File: config.mk
export PLATFORM = asap7
export DESIGN_NAME = zx_mc_cpu
export DESIGN_NICKNAME = d
export VERILOG_FILES = /design/src/rtl/zx_cpu_pkg.sv /design/src/rtl/zx_alu.sv /design/src/rtl/zx_mc_cpu.sv
export SDC_FILE = /design/constraint.sdc
export NUM_CORES = 1
export LEC_CHECK = 0
export BUFFER_PORTS_ARGS = -buffer_cell BUFx2_ASAP7_75t_R
export CELL_PAD_IN_SITES_DETAIL_PLACEMENT = 0
export CELL_PAD_IN_SITES_GLOBAL_PLACEMENT = 2
export CORE_AREA = 1.5 1.5 34.4 50.9
export CORNER = WC
export CTS_BUF_LIST = BUFx8_ASAP7_75t_R
export DETAILED_ROUTE_END_ITERATION = 8
export DIE_AREA = 0 0 35.9 52.4
export GPL_TIMING_DRIVEN = 0
export HOLD_SLACK_MARGIN = 5.0
export PLACE_DENSITY = 0.64
export SYNTH_ARGS = -nofsm -noshare
export SYNTH_HDL_FRONTEND = slang
export SYNTH_SLANG_ARGS = --single-unit
File: constraint.sdc
# times in ps, capacitances in fF
create_clock -name i_clk -period 6040 [get_ports i_clk]
set_input_delay 1812 -clock i_clk [delete_from_list [all_inputs] [get_ports i_clk]]
set_output_delay 1812 -clock i_clk [all_outputs]
set_load 2 [all_outputs]
File: src/rtl/zx_cpu_pkg.sv
// zx_cpu_pkg: shared definitions for the zx multi-cycle CPU.
//   state_t  - fetch / execute / memory FSM states
//   alu_op_t - ALU function select (codes match opcodes 0-8)
//   OP_*     - instruction opcodes (IR[15:12])
//   imm_from_rd - which opcodes take imm4 from IR[11:8]
package zx_cpu_pkg;

    typedef enum logic [1:0] {
        S_FETCH = 2'd0,
        S_EXEC  = 2'd1,
        S_MEM   = 2'd2
    } state_t;

    typedef enum logic [3:0] {
        ALU_ADD = 4'h0,
        ALU_SUB = 4'h1,
        ALU_MUL = 4'h2,
        ALU_AND = 4'h3,
        ALU_OR  = 4'h4,
        ALU_XOR = 4'h5,
        ALU_SLL = 4'h6,
        ALU_SRL = 4'h7,
        ALU_SRA = 4'h8
    } alu_op_t;

    localparam logic [3:0] OP_ADD   = 4'h0;
    localparam logic [3:0] OP_SUB   = 4'h1;
    localparam logic [3:0] OP_MUL   = 4'h2;
    localparam logic [3:0] OP_AND   = 4'h3;
    localparam logic [3:0] OP_OR    = 4'h4;
    localparam logic [3:0] OP_XOR   = 4'h5;
    localparam logic [3:0] OP_SLL   = 4'h6;
    localparam logic [3:0] OP_SRL   = 4'h7;
    localparam logic [3:0] OP_SRA   = 4'h8;
    localparam logic [3:0] OP_ADDI  = 4'h9;
    localparam logic [3:0] OP_LOAD  = 4'hA;
    localparam logic [3:0] OP_STORE = 4'hB;
    localparam logic [3:0] OP_JAL   = 4'hC;
    localparam logic [3:0] OP_JRL   = 4'hD;
    localparam logic [3:0] OP_BEQ   = 4'hE;
    localparam logic [3:0] OP_BLT   = 4'hF;

    // STORE and the branches use the rd slot as their immediate, since
    // they never write a register.
    function automatic logic imm_from_rd(input logic [3:0] op);
        return (op == OP_STORE) || (op == OP_BEQ) || (op == OP_BLT);
    endfunction

endpackage

File: src/rtl/zx_alu.sv
// zx_alu: combinational ALU for the zx CPU.
//   op - function select (alu_op_t)
//   a  - first operand (rs1)
//   b  - second operand (rs2 or sign-extended immediate); shifts use
//        only its low $clog2(XLEN) bits
//   y  - result, XLEN bits (MUL keeps the low half)
module zx_alu
    import zx_cpu_pkg::*;
#(
    parameter int XLEN = 16
) (
    input  alu_op_t         op,
    input  logic [XLEN-1:0] a,
    input  logic [XLEN-1:0] b,
    output logic [XLEN-1:0] y
);

    localparam int SH_W = $clog2(XLEN);

    logic [SH_W-1:0] sh;
    assign sh = b[SH_W-1:0];

    always_comb begin
        y = '0;
        case (op)
            ALU_ADD: y = a + b;
            ALU_SUB: y = a - b;
            ALU_MUL: y = a * b;
            ALU_AND: y = a & b;
            ALU_OR:  y = a | b;
            ALU_XOR: y = a ^ b;
            ALU_SLL: y = a << sh;
            ALU_SRL: y = a >> sh;
            ALU_SRA: y = $signed(a) >>> sh;
            default: y = a + b;
        endcase
    end

endmodule

File: src/rtl/zx_mc_cpu.sv
// zx_mc_cpu: 16-bit-instruction multi-cycle CPU (fetch / exec / mem).
//   i_clk, i_rst      - clock (rising edge), synchronous active-high reset
//   o_imem_*/i_imem_* - instruction port: req/addr held until ack
//   o_dmem_*/i_dmem_* - data port: req/we/addr/wdata held until ack
//   o_retire          - one-cycle pulse per completed instruction
//   o_pc              - architectural PC
module zx_mc_cpu
    import zx_cpu_pkg::*;
#(
    parameter int XLEN     = 16,
    parameter int ADDR_W   = 16,
    parameter int RESET_PC = 0
) (
    input  logic              i_clk,
    input  logic              i_rst,
    output logic              o_imem_req,
    output logic [ADDR_W-1:0] o_imem_addr,
    input  logic              i_imem_ack,
    input  logic [15:0]       i_imem_rdata,
    output logic              o_dmem_req,
    output logic              o_dmem_we,
    output logic [ADDR_W-1:0] o_dmem_addr,
    output logic [XLEN-1:0]   o_dmem_wdata,
    input  logic              i_dmem_ack,
    input  logic [XLEN-1:0]   i_dmem_rdata,
    output logic              o_retire,
    output logic [ADDR_W-1:0] o_pc
);

    localparam int AW_MIN = (XLEN < ADDR_W) ? XLEN : ADDR_W;
    localparam logic [ADDR_W-1:0] PC_RST = ADDR_W'(RESET_PC);

    state_t state, state_nxt;

    logic [ADDR_W-1:0] pc;
    logic [15:0]       ir;
    logic [XLEN-1:0]   regs [16];

    // decode
    logic [3:0]      op, rd, rs1, rs2, imm4;
    logic [XLEN-1:0] imm, rs1_val, rs2_val;
    logic            is_alu, is_mem, is_store;

    assign op   = ir[15:12];
    assign rd   = ir[11:8];
    assign rs1  = ir[7:4];
    assign rs2  = ir[3:0];
    assign imm4 = imm_from_rd(op) ? ir[11:8] : ir[3:0];
    assign imm  = {{(XLEN-4){imm4[3]}}, imm4};

    assign rs1_val = (rs1 == 4'd0) ? '0 : regs[rs1];
    assign rs2_val = (rs2 == 4'd0) ? '0 : regs[rs2];

    assign is_alu   = (op <= OP_SRA);
    assign is_store = (op == OP_STORE);
    assign is_mem   = (op == OP_LOAD) || is_store;

    // ALU: register ops use rs2; everything else (ADDI, load/store EA,
    // JAL/JRL target) is rs1 + imm.
    alu_op_t         alu_op;
    logic [XLEN-1:0] alu_b, alu_y;

    assign alu_op = is_alu ? alu_op_t'(op) : ALU_ADD;
    assign alu_b  = is_alu ? rs2_val : imm;

    zx_alu #(.XLEN(XLEN)) u_alu (
        .op (alu_op),
        .a  (rs1_val),
        .b  (alu_b),
        .y  (alu_y)
    );

    // Crossing between data width and address width: truncate or
    // zero-extend, whichever applies.
    logic [ADDR_W-1:0] ea, pc_plus2, boff;
    logic [XLEN-1:0]   link;

    assign pc_plus2 = pc + ADDR_W'(2);
    assign boff     = {{(ADDR_W-5){imm4[3]}}, imm4, 1'b0};

    always_comb begin
        ea = '0;
        ea[AW_MIN-1:0] = alu_y[AW_MIN-1:0];
        link = '0;
        link[AW_MIN-1:0] = pc_plus2[AW_MIN-1:0];
    end

    // next PC for non-memory instructions
    logic [ADDR_W-1:0] pc_exec;

    always_comb begin
        pc_exec = pc_plus2;
        case (op)
            OP_JAL: pc_exec = ea;
            OP_JRL: pc_exec = pc + ea;
            OP_BEQ: if (rs1_val == rs2_val) pc_exec = pc + boff;
            OP_BLT: if ($signed(rs1_val) < $signed(rs2_val)) pc_exec = pc + boff;
            default: pc_exec = pc_plus2;
        endcase
    end

    // FSM
    logic              imem_req, dmem_req, retire;
    logic              ir_we, rf_we, pc_we;
    logic [XLEN-1:0]   rf_wdata;
    logic [ADDR_W-1:0] pc_nxt;

    always_ff @(posedge i_clk) begin
        if (i_rst) state <= S_FETCH;
        else       state <= state_nxt;
    end

    always_comb begin
        state_nxt = state;
        imem_req  = 1'b0;
        dmem_req  = 1'b0;
        retire    = 1'b0;
        ir_we     = 1'b0;
        rf_we     = 1'b0;
        rf_wdata  = alu_y;
        pc_we     = 1'b0;
        pc_nxt    = pc_plus2;
        case (state)
            S_FETCH: begin
                imem_req = 1'b1;
                if (i_imem_ack) begin
                    ir_we     = 1'b1;
                    state_nxt = S_EXEC;
                end
            end
            S_EXEC: begin
                if (is_mem) begin
                    state_nxt = S_MEM;
                end else begin
                    rf_we     = (op != OP_BEQ) && (op != OP_BLT);
                    rf_wdata  = ((op == OP_JAL) || (op == OP_JRL)) ? link : alu_y;
                    pc_we     = 1'b1;
                    pc_nxt    = pc_exec;
                    retire    = 1'b1;
                    state_nxt = S_FETCH;
                end
            end
            S_MEM: begin
                dmem_req = 1'b1;
                if (i_dmem_ack) begin
                    rf_we     = !is_store;
                    rf_wdata  = i_dmem_rdata;
                    pc_we     = 1'b1;
                    retire    = 1'b1;
                    state_nxt = S_FETCH;
                end
            end
            default: state_nxt = S_FETCH;
        endcase
        // Reset dominates: requests drop and a late ack cannot retire or
        // write anything in the reset cycle.
        if (i_rst) begin
            imem_req  = 1'b0;
            dmem_req  = 1'b0;
            retire    = 1'b0;
            ir_we     = 1'b0;
            rf_we     = 1'b0;
            pc_we     = 1'b0;
            state_nxt = S_FETCH;
        end
    end

    // datapath state
    always_ff @(posedge i_clk) begin
        if (i_rst) begin
            pc <= PC_RST;
            ir <= '0;
            for (int i = 0; i < 16; i++) regs[i] <= '0;
        end else begin
            if (ir_we) ir <= i_imem_rdata;
            if (pc_we) pc <= {pc_nxt[ADDR_W-1:1], 1'b0};
            if (rf_we && (rd != 4'd0)) regs[rd] <= rf_wdata;
        end
    end

    // Operands come from IR and the register file, neither of which
    // changes while a transaction waits, so addr/wdata stay stable.
    assign o_imem_req   = imem_req;
    assign o_imem_addr  = imem_req ? pc : '0;
    assign o_dmem_req   = dmem_req;
    assign o_dmem_we    = dmem_req && is_store;
    assign o_dmem_addr  = dmem_req ? ea : '0;
    assign o_dmem_wdata = (dmem_req && is_store) ? rs2_val : '0;
    assign o_retire     = retire;
    assign o_pc         = pc;

endmodule

### Word level (Yosys, flattened, before mapping)

Memories as Yosys holds them, arrays and structs flattened. A register that Yosys moved wholly into a read port is not among the register bits.
Cells that the tools add are included.

* memories: 1
* input port bits: 36
* word-level logic and storage cells: 102
* output and inout bits: 68
* memory bits (writable): 256
* register bits: 33

* shift-type cells: 3
* $add $sub $neg: 5
* bitwise logic cells: 3
* muxes and demuxes: 49
* equality and inequality tests: 21
* magnitude comparators: 2
* reduce and logical (&&, ||, !) cells: 14
* multiply operators: 1

Memories
* regs: depth 16, width 16, rd ports 2, clocked after Yosys merged registers in 2, wr ports 16, line zx_mc_cpu.sv:37 `logic [XLEN-1:0] regs [16];`

Operators by type and width (number)
* $mux 16: 14
* $pmux 16 s8: 1
* $pmux 16 s4: 1
* $add 16x16->16: 3
* $pmux 16 s2: 1
* $eq 4x4->1 const B: 7
* $mux 4: 7
* $mux 1: 19
* $add 16x2->16 const B: 1
* $and 16x16->16: 1
* $eq 16x16->1: 1
* $eq 4x3->1 const B: 4
* $lt 16x16->1: 1
* $mul 16x16->16: 1
* $or 16x16->16: 1
* $reduce_or 16->1: 1
* $shl 16x4->16: 1
* $shr 16x4->16: 1
* $sshr 16x4->16: 1
* $sub 16x16->16: 1
* $xor 16x16->16: 1
* $eq 4x2->1 const B: 2
* $logic_not 4->1: 2
* $ne 4x4->1 const B: 2
* 14 further kinds: 23

### Longest topological paths before layout

Gate-level depths: netlist of run 1.

* word-level depth: 11
* depth in mapped cells: 46
* gate-level depth less buffers: 39

### By module

A second synthesis of run 1 with hierarchy kept.

* cells, all modules: 3474
* area, all modules: 405.674 um2

By module, submodules not included
* zx_mc_cpu: cells each 2452, sequential area each 81.940 um2, area each 297.199 um2, instances 1
* zx_alu: cells each 1022, sequential area each 0.000 um2, area each 108.475 um2, instances 1

### Least setup slack after synthesis of run 1

Ideal clock, no wire load.

* path kind: input -> output
* start point: input i_rst
* end point: output o_dmem_wdata[1]
* arrival time: 2168.1 ps
* path buffers: 3
* data required time: 4228.0 ps
* cell stages on the path: 7
* slack: 2059.9 ps
* cells stage by stage: OR3x1 > BUFx2 > INVx1 > AND4x1 > BUFx2 > BUFx2 > AND3x1

* longest elaborated chain between the ends: 3

Ends and longest elaborated chain
* start: declaration: line zx_mc_cpu.sv:15 `input logic i_rst,`
* $mux 1: line zx_mc_cpu.sv:157 `if (i_rst) begin`
* named net o_dmem_req: line zx_mc_cpu.sv:20 `output logic o_dmem_req,`
* $logic_and 1x1->1
* named net o_dmem_we: line zx_mc_cpu.sv:21 `output logic o_dmem_we,`
* $mux 16: line zx_mc_cpu.sv:188 `assign o_dmem_wdata = (dmem_req && is_store) ? rs2_val : '0;`
* end: declaration: line zx_mc_cpu.sv:23 `output logic [XLEN-1:0] o_dmem_wdata,`

The timed path passes the listed nets, and every way through them passes these cells.

==> reports/summary.txt, run 1 <==
Largest cells by area after synthesis - DFFHQNx1 (20%), OAI21x1 (7.9%), OA21x2 (7.4%)
Setup TNS - 0 ps
DRT iter0 DRCs - 732
Final Util - 0.267
Hold-fix buffers at CTS - 0
Sequential share of the synthesized area - 0.204
Post-CTS sizing - 0
Yosys warning count - 1
Tcrit/Tclk final - 0.685
Clock transition at the registers of the reported paths - 23 ps
# IOs - 104
#FFs+latches synth - 281
Worst hold path class - register to register
Slowest stage delay, CP - 131 ps
Routed WL - 17,500 um
H-tree Lvls - 2
CTS Buffer Depth - 3
Pin count of the biggest net entering global routing - 12
Status - finished, final reports clean
Row cnt - 182
Fmax - 0.242 GHz
Post-synth cell types - 54
Syn_area_per_cell - 0.118 sq um
Filler cells - 7,688
Initial Util - 0.248
Pleak - 6.47 uW
# setup viols final - 0
Pwr/cell area - 384 nW/um^2
Diode count - 0
Clk root buf - BUFx8
Die height - 52.4 um
Synthesized area - 402 sq um
Non-filler cells, final - 4,038
Port Buffers - 101
Layout overhead on the synthesized area - 7.41%
Final Hold Fails - 0
Worst-Margin Slew - 210 ps
Post-Syn Instances - 3,414
Critical path arrival - 2323 ps
DRC violations left - 0
Top FF cell, synth - DFFHQNx1
Power Total - 166 uW
Req. time, crit path - 4228 ps
CP endpoint kind - output port
Critical path startpoint category - register
Die area - 1880 sq um
First-pass GRT wire length - 23,000 um
Vias - 34,089
Critical-path top delay cell - DFFHQNx1
Most frequent cell on the critical path - BUFx2
Crit Path Class - register to output port
Dpl cells - 3,972
TritonCTS Buffers - 37
Rel. slew slack - 0.342
# Post-CTS Setup Buffers - 0
CTS tree - built
Largest area contributor in the netlist - DFFHQNx1
Die width - 35.9 um
GRT Residual Overflow - 0
Share of layout cells above drive strength 1 - 0.448
Initial DRT Pass Iterations - 4
Final clock skew - 10.3 ps
Clk Latency, worst-skew pair - 130 ps
DRT antenna net count - 0
Gr usage total - 0.108
Crit-path max FO - 10
Max-Cap Viols - 0
Post-layout min period - 4135 ps
WL per Instance - 4.33 um
VDD IR max - 0.000305 V
CORE AREA - 1620 sq um
Slew Limit Fails - 0
Post-synthesis async set-or-reset flop share - 0
Hpwl dp - 14,400 um
Clock sinks - 281
Post-DR vias/cell - 8.44
RSZ-0062 raised after global routing - no
Placer Congestion - 0.638
Yosys top cell area share - 0.204
Vias in the first global route - 29,384
Nets@finish - 3,684
synth_stat cells, drive strengths merged (55+ instances only):
cell / n
NOR2: 69
OR3: 154
AND2: 257
OA21: 291
FA: 93
OA211: 213
OAI21: 273
AO21: 196
BUF: 346
AND3: 87
OR2: 55
DFFHQN: 281
INV: 300
XNOR2: 130
NAND2: 273
metrics by stage:
step                      setup slack (ps)  hold WS (ps)  cell area [sq um]
final                                 1905           100                431
after global routing                  1842           103                431
after CTS                             1911           100                431
after detailed placement              1950          99.9                422
after global placement                1953          99.4                422
after floorplan                       2060          96.9                402
critical path, delay by kind of cell, from the launching register on:
family,cells,cell delay (ps)
AO/OA/AOI/OAI,5,260
XOR/XNOR,2,114
adder cells (fa/ha/maj),11,713
buffers and inverters,13,691
flip-flops,1,131
AND/OR/NAND/NOR,4,261
path summary, 6_finish.rpt:
check	start	to	slack (ps)	cells after the start
min reg2reg	regs[11][10]$_SDFFCE_PN0P_	regs[11][10]$_SDFFCE_PN0P_	100	2
max reg2reg	register	o_pc[15]$_SDFFE_PP0P_	3402	43
min	regs[11][10]$_SDFFCE_PN0P_	regs[11][10]$_SDFFCE_PN0P_	100	2
max	register	o_dmem_addr[14]	1905	35
area by class of cell:
type                       count  area (sq um)  area share
timing repair buffer         101          7.36      0.0171
buffer                       346          26.5      0.0614
sequential                   281          81.9       0.190
multi-input combinational   2486           280       0.649
tap                          456          13.3      0.0308
inverter                     300          13.2      0.0306
clock buffer                  45          7.87      0.0183
clock inverter                21          1.20     0.00277
tie                            2        0.0875    0.000203
placed cells by master, fill, tap and decap left out, types with 32 or more instances in the layout:
| master | netlist | layout |
|---|---|---|
| AOI21x1 | 32 | 32 |
| XOR2x2 | 35 | 35 |
| AO221x1 | 35 | 35 |
| BUFx8 | 0 | 45 |
| OA21x2 | 291 | 291 |
| INVx1 | 295 | 304 |
| OA211x2 | 213 | 213 |
| OR3x1 | 152 | 152 |
| BUFx2 | 303 | 404 |
| AND2x2 | 255 | 255 |
| OAI21x1 | 273 | 273 |
| DFFHQNx1 | 281 | 281 |
| NAND2x1 | 272 | 272 |
| AO32x1 | 42 | 42 |
| AND3x1 | 87 | 87 |
| NOR2x1 | 68 | 68 |
| FAx1 | 93 | 93 |
| XNOR2x2 | 126 | 126 |
| MAJx2 | 42 | 42 |
| BUFx3 | 32 | 32 |
| OR2x2 | 55 | 55 |
| AO21x1 | 195 | 195 |
sequential cells by signal, indices dropped and copies added, names as in the netlist, named ones only:
signal  cells
ir         16
o_pc       15
regs      240
state       2
logic make-up (layout without fill, tap and decap cells):
logic type               count (synthesis)  in the layout  share of synthesized area
AO/OA/AOI/OAI                         1223           1223                      0.354
XOR/XNOR                               165            165                     0.0660
adder cells (fa/ha/maj)                135            135                     0.0610
buffers and inverters                  646            813                     0.0989
flip-flops                             281            281                      0.204
other                                    1              2                   0.000109
AND/OR/NAND/NOR                        963            963                      0.216
metal layers:
layer,global-route usage,wire (um)
M4,0.0179,1050
M3,0.259,9750
M7,0.00315,60
M6,0.000264,6
M2,0.204,5830
M5,0.0319,782
power breakdown:
part	total, uW	leakage [uW]	switching [uW]	internal, uW
combinational	81.7	5.59	47.0	29.1
sequential	45.6	0.711	0.664	44.2
clock	38.3	0.163	17.8	20.4
total	166	6.47	65.4	93.7
Power figures use the tool's default switching activity.
==> inputs of run 2 (changes only) <==
--- a/config.mk
+++ b/config.mk
@@ -5,17 +5,18 @@
 export SDC_FILE = /design/constraint.sdc
 export NUM_CORES = 1
 export LEC_CHECK = 0
+export ABC_AREA = 1
 export BUFFER_PORTS_ARGS = -buffer_cell BUFx2_ASAP7_75t_R
 export CELL_PAD_IN_SITES_DETAIL_PLACEMENT = 0
 export CELL_PAD_IN_SITES_GLOBAL_PLACEMENT = 2
-export CORE_AREA = 1.5 1.5 34.4 50.9
+export CORE_AREA = 1.5 1.5 33.8 50.1
 export CORNER = WC
 export CTS_BUF_LIST = BUFx8_ASAP7_75t_R
 export DETAILED_ROUTE_END_ITERATION = 8
-export DIE_AREA = 0 0 35.9 52.4
+export DIE_AREA = 0 0 35.3 51.6
 export GPL_TIMING_DRIVEN = 0
 export HOLD_SLACK_MARGIN = 5.0
-export PLACE_DENSITY = 0.64
+export PLACE_DENSITY = 0.67
 export SYNTH_ARGS = -nofsm -noshare
 export SYNTH_HDL_FRONTEND = slang
 export SYNTH_SLANG_ARGS = --single-unit
==> constraint.sdc (replaced) <==
# times in ps, capacitances in fF
create_clock -name i_clk -period 3650 [get_ports i_clk]
set_input_delay 1095 -clock i_clk [delete_from_list [all_inputs] [get_ports i_clk]]
set_output_delay 1095 -clock i_clk [all_outputs]
set_load 2 [all_outputs]
==> run 2 against run 1 <==
Clock skew rose by 0.99 ps. Highest routed layer unchanged. Sequential power rose by 63%. First-iteration DRC count fell by 17%. Critical path depth rose by 4. Critical endpoint is now o_dmem_addr[15]. Global-route usage fell by 0.24 points. Register-to-register slack got worse by 2100 ps. Die area fell by 3.2%.
==> reports/summary.txt, run 2 <==
Top FF cell, synth - DFFHQNx1
Power Total - 249 uW (+50%)
WL per Instance - 4.03 um (-7.0%)
Rel. slew slack - 0.202 (-0.140)
Crit Path Class - register to output port
Fin Hold WS - 77.9 ps (-22.1 ps)
CORE AREA - 1560 sq um (-3.6%)
Tcrit/Tclk final - 0.915
VDD IR max - 0.000221 V (-28%)
Pleak - 5.61 uW (-13%)
Sequential share of the synthesized area - 0.211 (+0.00670)
Clk root buf - BUFx8
#FFs+latches synth - 281 (unchanged)
Min-Delay Path Depth - 1 (-1)
DRC violations left - 0 (unchanged)
# IOs - 104 (unchanged)
Share of layout cells above drive strength 1 - 0.309 (-0.139)
Fmax - 0.299 GHz
CTS Buffer Depth - 3 (unchanged)
# Post-CTS Setup Buffers - 0 (unchanged)
Nets@finish - 3,782 (+2.7%)
Commonest non-fill, non-tap cell in the layout - INVx1
CTS tree - built
Largest cells by area after synthesis - DFFHQNx1 (21%), AO21x1 (8.4%), OA21x2 (7.5%)
Placed cell area - 409 sq um (-3.1%)
Req. time, crit path - 2555 ps (-1673 ps)
Layout overhead on the synthesized area - 7.47% (about the same)
Post-DR vias/cell - 8.06 (-4.6%)
DRT iter0 DRCs - 610 (-17%)
Flop-to-flop setup slack - 1339 ps (-2062 ps)
Clock sinks - 281 (unchanged)
Pwr/cell area - 595 nW/um^2 (+55%)
Most numerous cell in the Yosys netlist - INVx1
Placer Congestion - 0.630 (-1.2%)
Worst-Margin Slew - 255 ps (+44.9 ps)
Slew Limit Fails - 0 (unchanged)
Die area - 1820 sq um (-3.2%)
# setup viols final - 0 (unchanged)
RSZ-0062 raised after global routing - no
Yosys top cell area share - 0.211 (+0.00670)
Final Hold Fails - 0 (unchanged)
Pin count of the biggest net entering global routing - 12 (unchanged)
First-pass GRT wire length - 22,000 um (-4.7%)
Crit-path max FO - 10 (unchanged)
Post-layout min period - 3340 ps
Synth top cells by count - INVx1 (542), AO21x1 (373), NAND2x1 (289)
Commonest non-fill, non-tap cells in the layout - INVx1 (552), AO21x1 (373), BUFx2 (351)
Clk Latency, worst-skew pair - 128 ps (-2 ps)
Post-Syn Instances - 3,514 (+2.9%)
Critical path startpoint category - register
Worst Reg-to-Reg Cells - 41 (-4.7%)
CP endpoint kind - output port
Worst path top cell family by delay - buffers and inverters
Max-Cap Viols - 0 (unchanged)
Hold-fix buffers at CTS - 0 (unchanged)
Critical-path top delay cell - DFFHQNx1
DRT antenna net count - 0 (unchanged)
Fin area - 418 sq um (-3.1%)
Vias - 33,246 (-2.5%)
H-tree Lvls - 2 (unchanged)
Post-synthesis async set-or-reset flop share - 0 (unchanged)
Vias in the first global route - 28,767 (-2.1%)
Biggest register - regs
Initial Util - 0.250 (+0.00105)
Max FFs per register - 240 (unchanged)
Hold-critical path endpoint - regs[6][15]$_SDFFCE_PN0P_
Row cnt - 179 (-1.6%)
Critical path buffers and inverters - 9 (-4)
Post-CTS sizing - 0 (unchanged)
Synthesized area - 389 sq um (-3.2%)
Clock transition at the registers of the reported paths - 25 ps (+2 ps)
Post-synth cell types - 46 (-15%)
Initial DRT Pass Iterations - 4 (unchanged)
Slowest stage delay, CP - 125 ps (-6 ps)
Largest area contributor in the netlist - DFFHQNx1
Die height - 51.6 um (-1.5%)
Hpwl dp - 13,300 um (-7.4%)
Diode count - 0 (unchanged)
Routed WL - 16,600 um (-4.9%)
Yosys warning count - 1 (unchanged)
Critical path arrival - 2245 ps (-78 ps)
Gr usage total - 0.105 (-0.00240)
Die width - 35.3 um (-1.7%)
Filler cells - 7,552 (-1.8%)
Worst hold start - regs[6][15]$_SDFFCE_PN0P_
Status - finished, final reports clean
Port Buffers - 100 (-0.99%)
Setup TNS - 0 ps (unchanged)
GRT Residual Overflow - 0 (unchanged)
Syn_area_per_cell - 0.111 sq um (-5.9%)
Worst hold path class - register to register
TritonCTS Buffers - 36 (-2.7%)
RR Endpoint - regs[15][15]$_SDFFCE_PN0P_
Final clock skew - 11.3 ps (+0.992 ps)
==> run 2: cell types whose count changed in the layout (fill, tap and decap cells not counted), moves of 113 or more <==
cell,before,now
AOI21x1,32,145
AO21x1,195,373
AO22x1,23,190
OA211x2,213,33
NOR2x1,68,217
OAI21x1,273,108
INVx1,304,552
==> run 2: cell families (layout without fill, tap and decap cells) <==
logic type | count (synthesis) | in the layout | share of synthesized area
compound gates | 1268 | 1268 | 0.355
xor+xnor | 139 | 139 | 0.0574
fa+ha+maj | 106 | 106 | 0.0532
buf+inv | 849 | 1013 | 0.121
flops | 281 | 281 | 0.211
other cells | 1 | 2 | 0.000113
simple gates | 870 | 870 | 0.203
==> run 2: layout make-up <==
type | count | area, sq um | area share
plain buffers | 285 | 21.9 | 0.0523
clock buffers | 42 | 7.35 | 0.0176
clock inverters | 22 | 1.28 | 0.00307
inverters | 564 | 25.1 | 0.0602
multi-input cells | 2383 | 260 | 0.622
flip-flops and latches | 281 | 81.9 | 0.196
well taps | 448 | 13.1 | 0.0313
tie cells | 2 | 0.0875 | 0.000209
repair buffers | 100 | 7.29 | 0.0174
==> run 2: worst max-delay path by stage <==
| stage | from | end | slack, ps | cells after the start |
|---|---|---|---|---|
| after detailed placement | register | o_dmem_addr[15] | 449 | 39 |
| after global routing | register | o_dmem_addr[15] | 212 | 39 |
| after floorplan | register | o_dmem_addr[15] | 894 | 38 |
| after CTS | register | o_dmem_addr[15] | 300 | 39 |
| final | register | o_dmem_addr[15] | 310 | 39 |
| after global placement | register | o_dmem_addr[15] | 446 | 39 |
==> run 2: metal layers <==
metal | vias to the layer above | GRT usage | routed length [um]
M3 | 1793 | 0.250 | 9180
M2 | 19386 | 0.201 | 5600
M6 | 2 | 0 | 0
M7 | - | 0.000393 | 7
M4 | 319 | 0.0184 | 1010
M1 | 11742 | - | -
M5 | 4 | 0.0345 | 828
==> run 2: where the power goes <==
group	internal, uW	switching (uW)
clock	31.7	29.4
sequential	73.0	0.826
combinational	37.2	70.9
==> run 2: worst register-to-register path: cells and delay by family, from the launching register on <==
kind	cells	stage delay, ps
DFF	1	125
adders and majority gates	5	460
buffers and inverters	9	591
AOI/OAI and AO/OA	14	670
and+or+nand+nor	11	358
xor gates and xnor gates	2	96
==> run 2: per-stage QoR <==
| step | worst slack, ps | cells | util |
|---|---|---|---|
| after floorplan | 894 | 3515 | - |
| after global placement | 446 | 4063 | 0.263 |
| after detailed placement | 449 | 4063 | 0.263 |
| after CTS | 300 | 4127 | 0.268 |
| after global routing | 212 | 4127 | 0.268 |
| final | 310 | 4127 | 0.268 |
==> inputs of run 3 (changes only) <==
--- a/config.mk
+++ b/config.mk
@@ -9,11 +9,11 @@
 export BUFFER_PORTS_ARGS = -buffer_cell BUFx2_ASAP7_75t_R
 export CELL_PAD_IN_SITES_DETAIL_PLACEMENT = 0
 export CELL_PAD_IN_SITES_GLOBAL_PLACEMENT = 2
-export CORE_AREA = 1.5 1.5 33.8 50.1
+export CORE_AREA = 1.5 1.5 39.2 43.2
 export CORNER = WC
 export CTS_BUF_LIST = BUFx8_ASAP7_75t_R
 export DETAILED_ROUTE_END_ITERATION = 8
-export DIE_AREA = 0 0 35.3 51.6
+export DIE_AREA = 0 0 40.7 44.7
 export GPL_TIMING_DRIVEN = 0
 export HOLD_SLACK_MARGIN = 5.0
 export PLACE_DENSITY = 0.67
==> run 3 against run 2 <==
Total power grew 3.1%. Setup slack gained 13 ps. Maximum frequency rose by 0.40%. Hold slack got worse by 0.47 ps. Critical path type unchanged.
==> reports/summary.txt, run 3 (synthesis gave the netlist of run 2 again) <==
Share of layout cells above drive strength 1 - 0.310 (+0.00148)
DRT antenna net count - 0 (unchanged)
Port Buffers - 100 (unchanged)
RR Endpoint - regs[13][15]$_SDFFCE_PN0P_
Max-Cap Viols - 0 (unchanged)
Clk Latency, worst-skew pair - 131 ps (+4 ps)
Req. time, crit path - 2555 ps (about the same)
Pin count of the biggest net entering global routing - 12 (unchanged)
Critical path startpoint category - register
Setup TNS - 0 ps (unchanged)
Tcrit/Tclk final - 0.912 (-0.00362)
Biggest register - regs
Die width - 40.7 um (+15%)
Pleak - 5.64 uW (+0.49%)
Worst hold path class - register to register
WL per Instance - 4.02 um (-0.15%)
Final clock skew - 12.2 ps (+0.965 ps)
Slew Limit Fails - 0 (unchanged)
VDD IR max - 0.000232 V (+5.0%)
Post-layout min period - 3327 ps (-13.2 ps)
M2 wire length - 6490 um (+16%)
Vias in the first global route - 28,907 (+0.49%)
Routed WL - 16,400 um (-1.5%)
RSZ-0062 raised after global routing - no
Flop-to-flop setup slack - 1355 ps (+15 ps)
Hpwl dp - 12,500 um (-5.8%)
Min-Delay Path Depth - 1 (unchanged)
Row cnt - 154 (-14%)
CP endpoint kind - output port
Worst Reg-to-Reg Cells - 41 (unchanged)
Fmax - 0.301 GHz (+0.40%)
Routed M4 length - 1460 um (+45%)
Filler cells - 7,557 (+0.066%)
Initial DRT Pass Iterations - 4 (unchanged)
First-pass GRT wire length - 21,800 um (-0.82%)
Clock sinks - 281 (unchanged)
Slowest stage delay, CP - 126 ps (about the same)
H-tree Lvls - 2 (unchanged)
Final Hold Fails - 0 (unchanged)
Status - finished, final reports clean
Critical-path top delay cell - DFFHQNx1
Commonest non-fill, non-tap cells in the layout - INVx1 (550), AO21x1 (373), BUFx2 (351)
Gr usage total - 0.104 (-0.00190)
GRT Residual Overflow - 0 (unchanged)
Nets@finish - 3,786 (+0.11%)
Max FFs per register - 240 (unchanged)
TritonCTS Buffers - 40 (+11%)
CTS Buffer Depth - 3 (unchanged)
Power Total - 256 uW (+3.1%)
Pwr/cell area - 614 nW/um^2 (+3.2%)
# setup viols final - 0 (unchanged)
Wire length on M3 - 8040 um (-12%)
DRT iter0 DRCs - 695 (+14%)
Clk root buf - BUFx8
Diode count - 0 (unchanged)
Rel. slew slack - 0.204 (+0.00187)
# IOs - 104 (unchanged)
Post-DR vias/cell - 8.45 (+5.0%)
Placer Congestion - 0.618 (-1.9%)
Commonest non-fill, non-tap cell in the layout - INVx1
Initial Util - 0.248 (-0.00110)
DRC violations left - 0 (unchanged)
Critical path arrival - 2232 ps (-13 ps)
Vias - 34,411 (+3.5%)
# Post-CTS Setup Buffers - 0 (unchanged)
Layout overhead on the synthesized area - 7.35%
CTS tree - built
Crit-path max FO - 10 (unchanged)
CORE AREA - 1560 sq um (+0.44%)
Hold-fix buffers at CTS - 0 (unchanged)
Worst-Margin Slew - 255 ps (-0.598 ps)
Hold-critical path endpoint - regs[4][15]$_SDFFCE_PN0P_
Die area - 1820 sq um (-0.12%)
Die height - 44.7 um (-13%)
Worst hold start - regs[4][15]$_SDFFCE_PN0P_
Clock transition at the registers of the reported paths - 22 ps (-3 ps)
Post-CTS sizing - 0 (unchanged)
Crit Path Class - register to output port
run 3: power by group:
group	total (uW)	switching (uW)	internal, uW
Combinational	114	71.8	37.3
Clock	68.1	30.0	37.9
Sequential	74.5	0.792	73.0
Total	256	103	148
run 3: area by class of cell:
cell class	instances	area [sq um]	area share
tie	2	0.0875	0.000210
timing repair buffer	100	7.29	0.0175
multi-input combinational	2383	260	0.622
clock inverter	18	1.08	0.00259
clock buffer	51	8.92	0.0214
buffer	285	21.9	0.0524
sequential	281	81.9	0.196
inverter	564	25.1	0.0602
tap	386	11.3	0.0270
run 3: per-stage QoR:
step                      setup WS (ps)  hold slack [ps]  area [sq um]  cells  utilization
final                               323             77.4           417   4070        0.267
after global routing                233             79.8           417   4070        0.267
after CTS                           319             77.5           417   4070        0.267
after detailed placement            476             77.1           407   4001        0.260
after global placement              467             76.4           407   4001        0.260
after floorplan                     894             74.4           389   3515            -
run 3: how the worst max path moves through the flow:
stage / startpoint / end / slack, ps / cells past startpoint
after floorplan: register / o_dmem_addr[15] / 894 / 38
after global placement: register / o_dmem_addr[15] / 467 / 39
after detailed placement: register / o_dmem_addr[15] / 476 / 39
after CTS: register / o_dmem_addr[15] / 319 / 39
after global routing: register / o_dmem_addr[15] / 233 / 39
final: register / o_dmem_addr[15] / 323 / 39
run 3: per-layer routing:
metal	share of wire	global-route usage	vias up
M1	-	-	11748
M2	0.40	0.239	20176
M3	0.49	0.216	2205
M4	0.089	0.0295	274
M5	0.023	0.0169	6
M6	0.00061	0	2
M7	0.000061	0	-
run 3: critical path: cells and delay by family (launching register included):
family	cells	cell delay, ps
AOI/OAI and AO/OA	12	502
xor gates and xnor gates	2	95
adders and majority gates	5	460
buffers and inverters	9	535
DFF	1	126
and+or+nand+nor	11	357
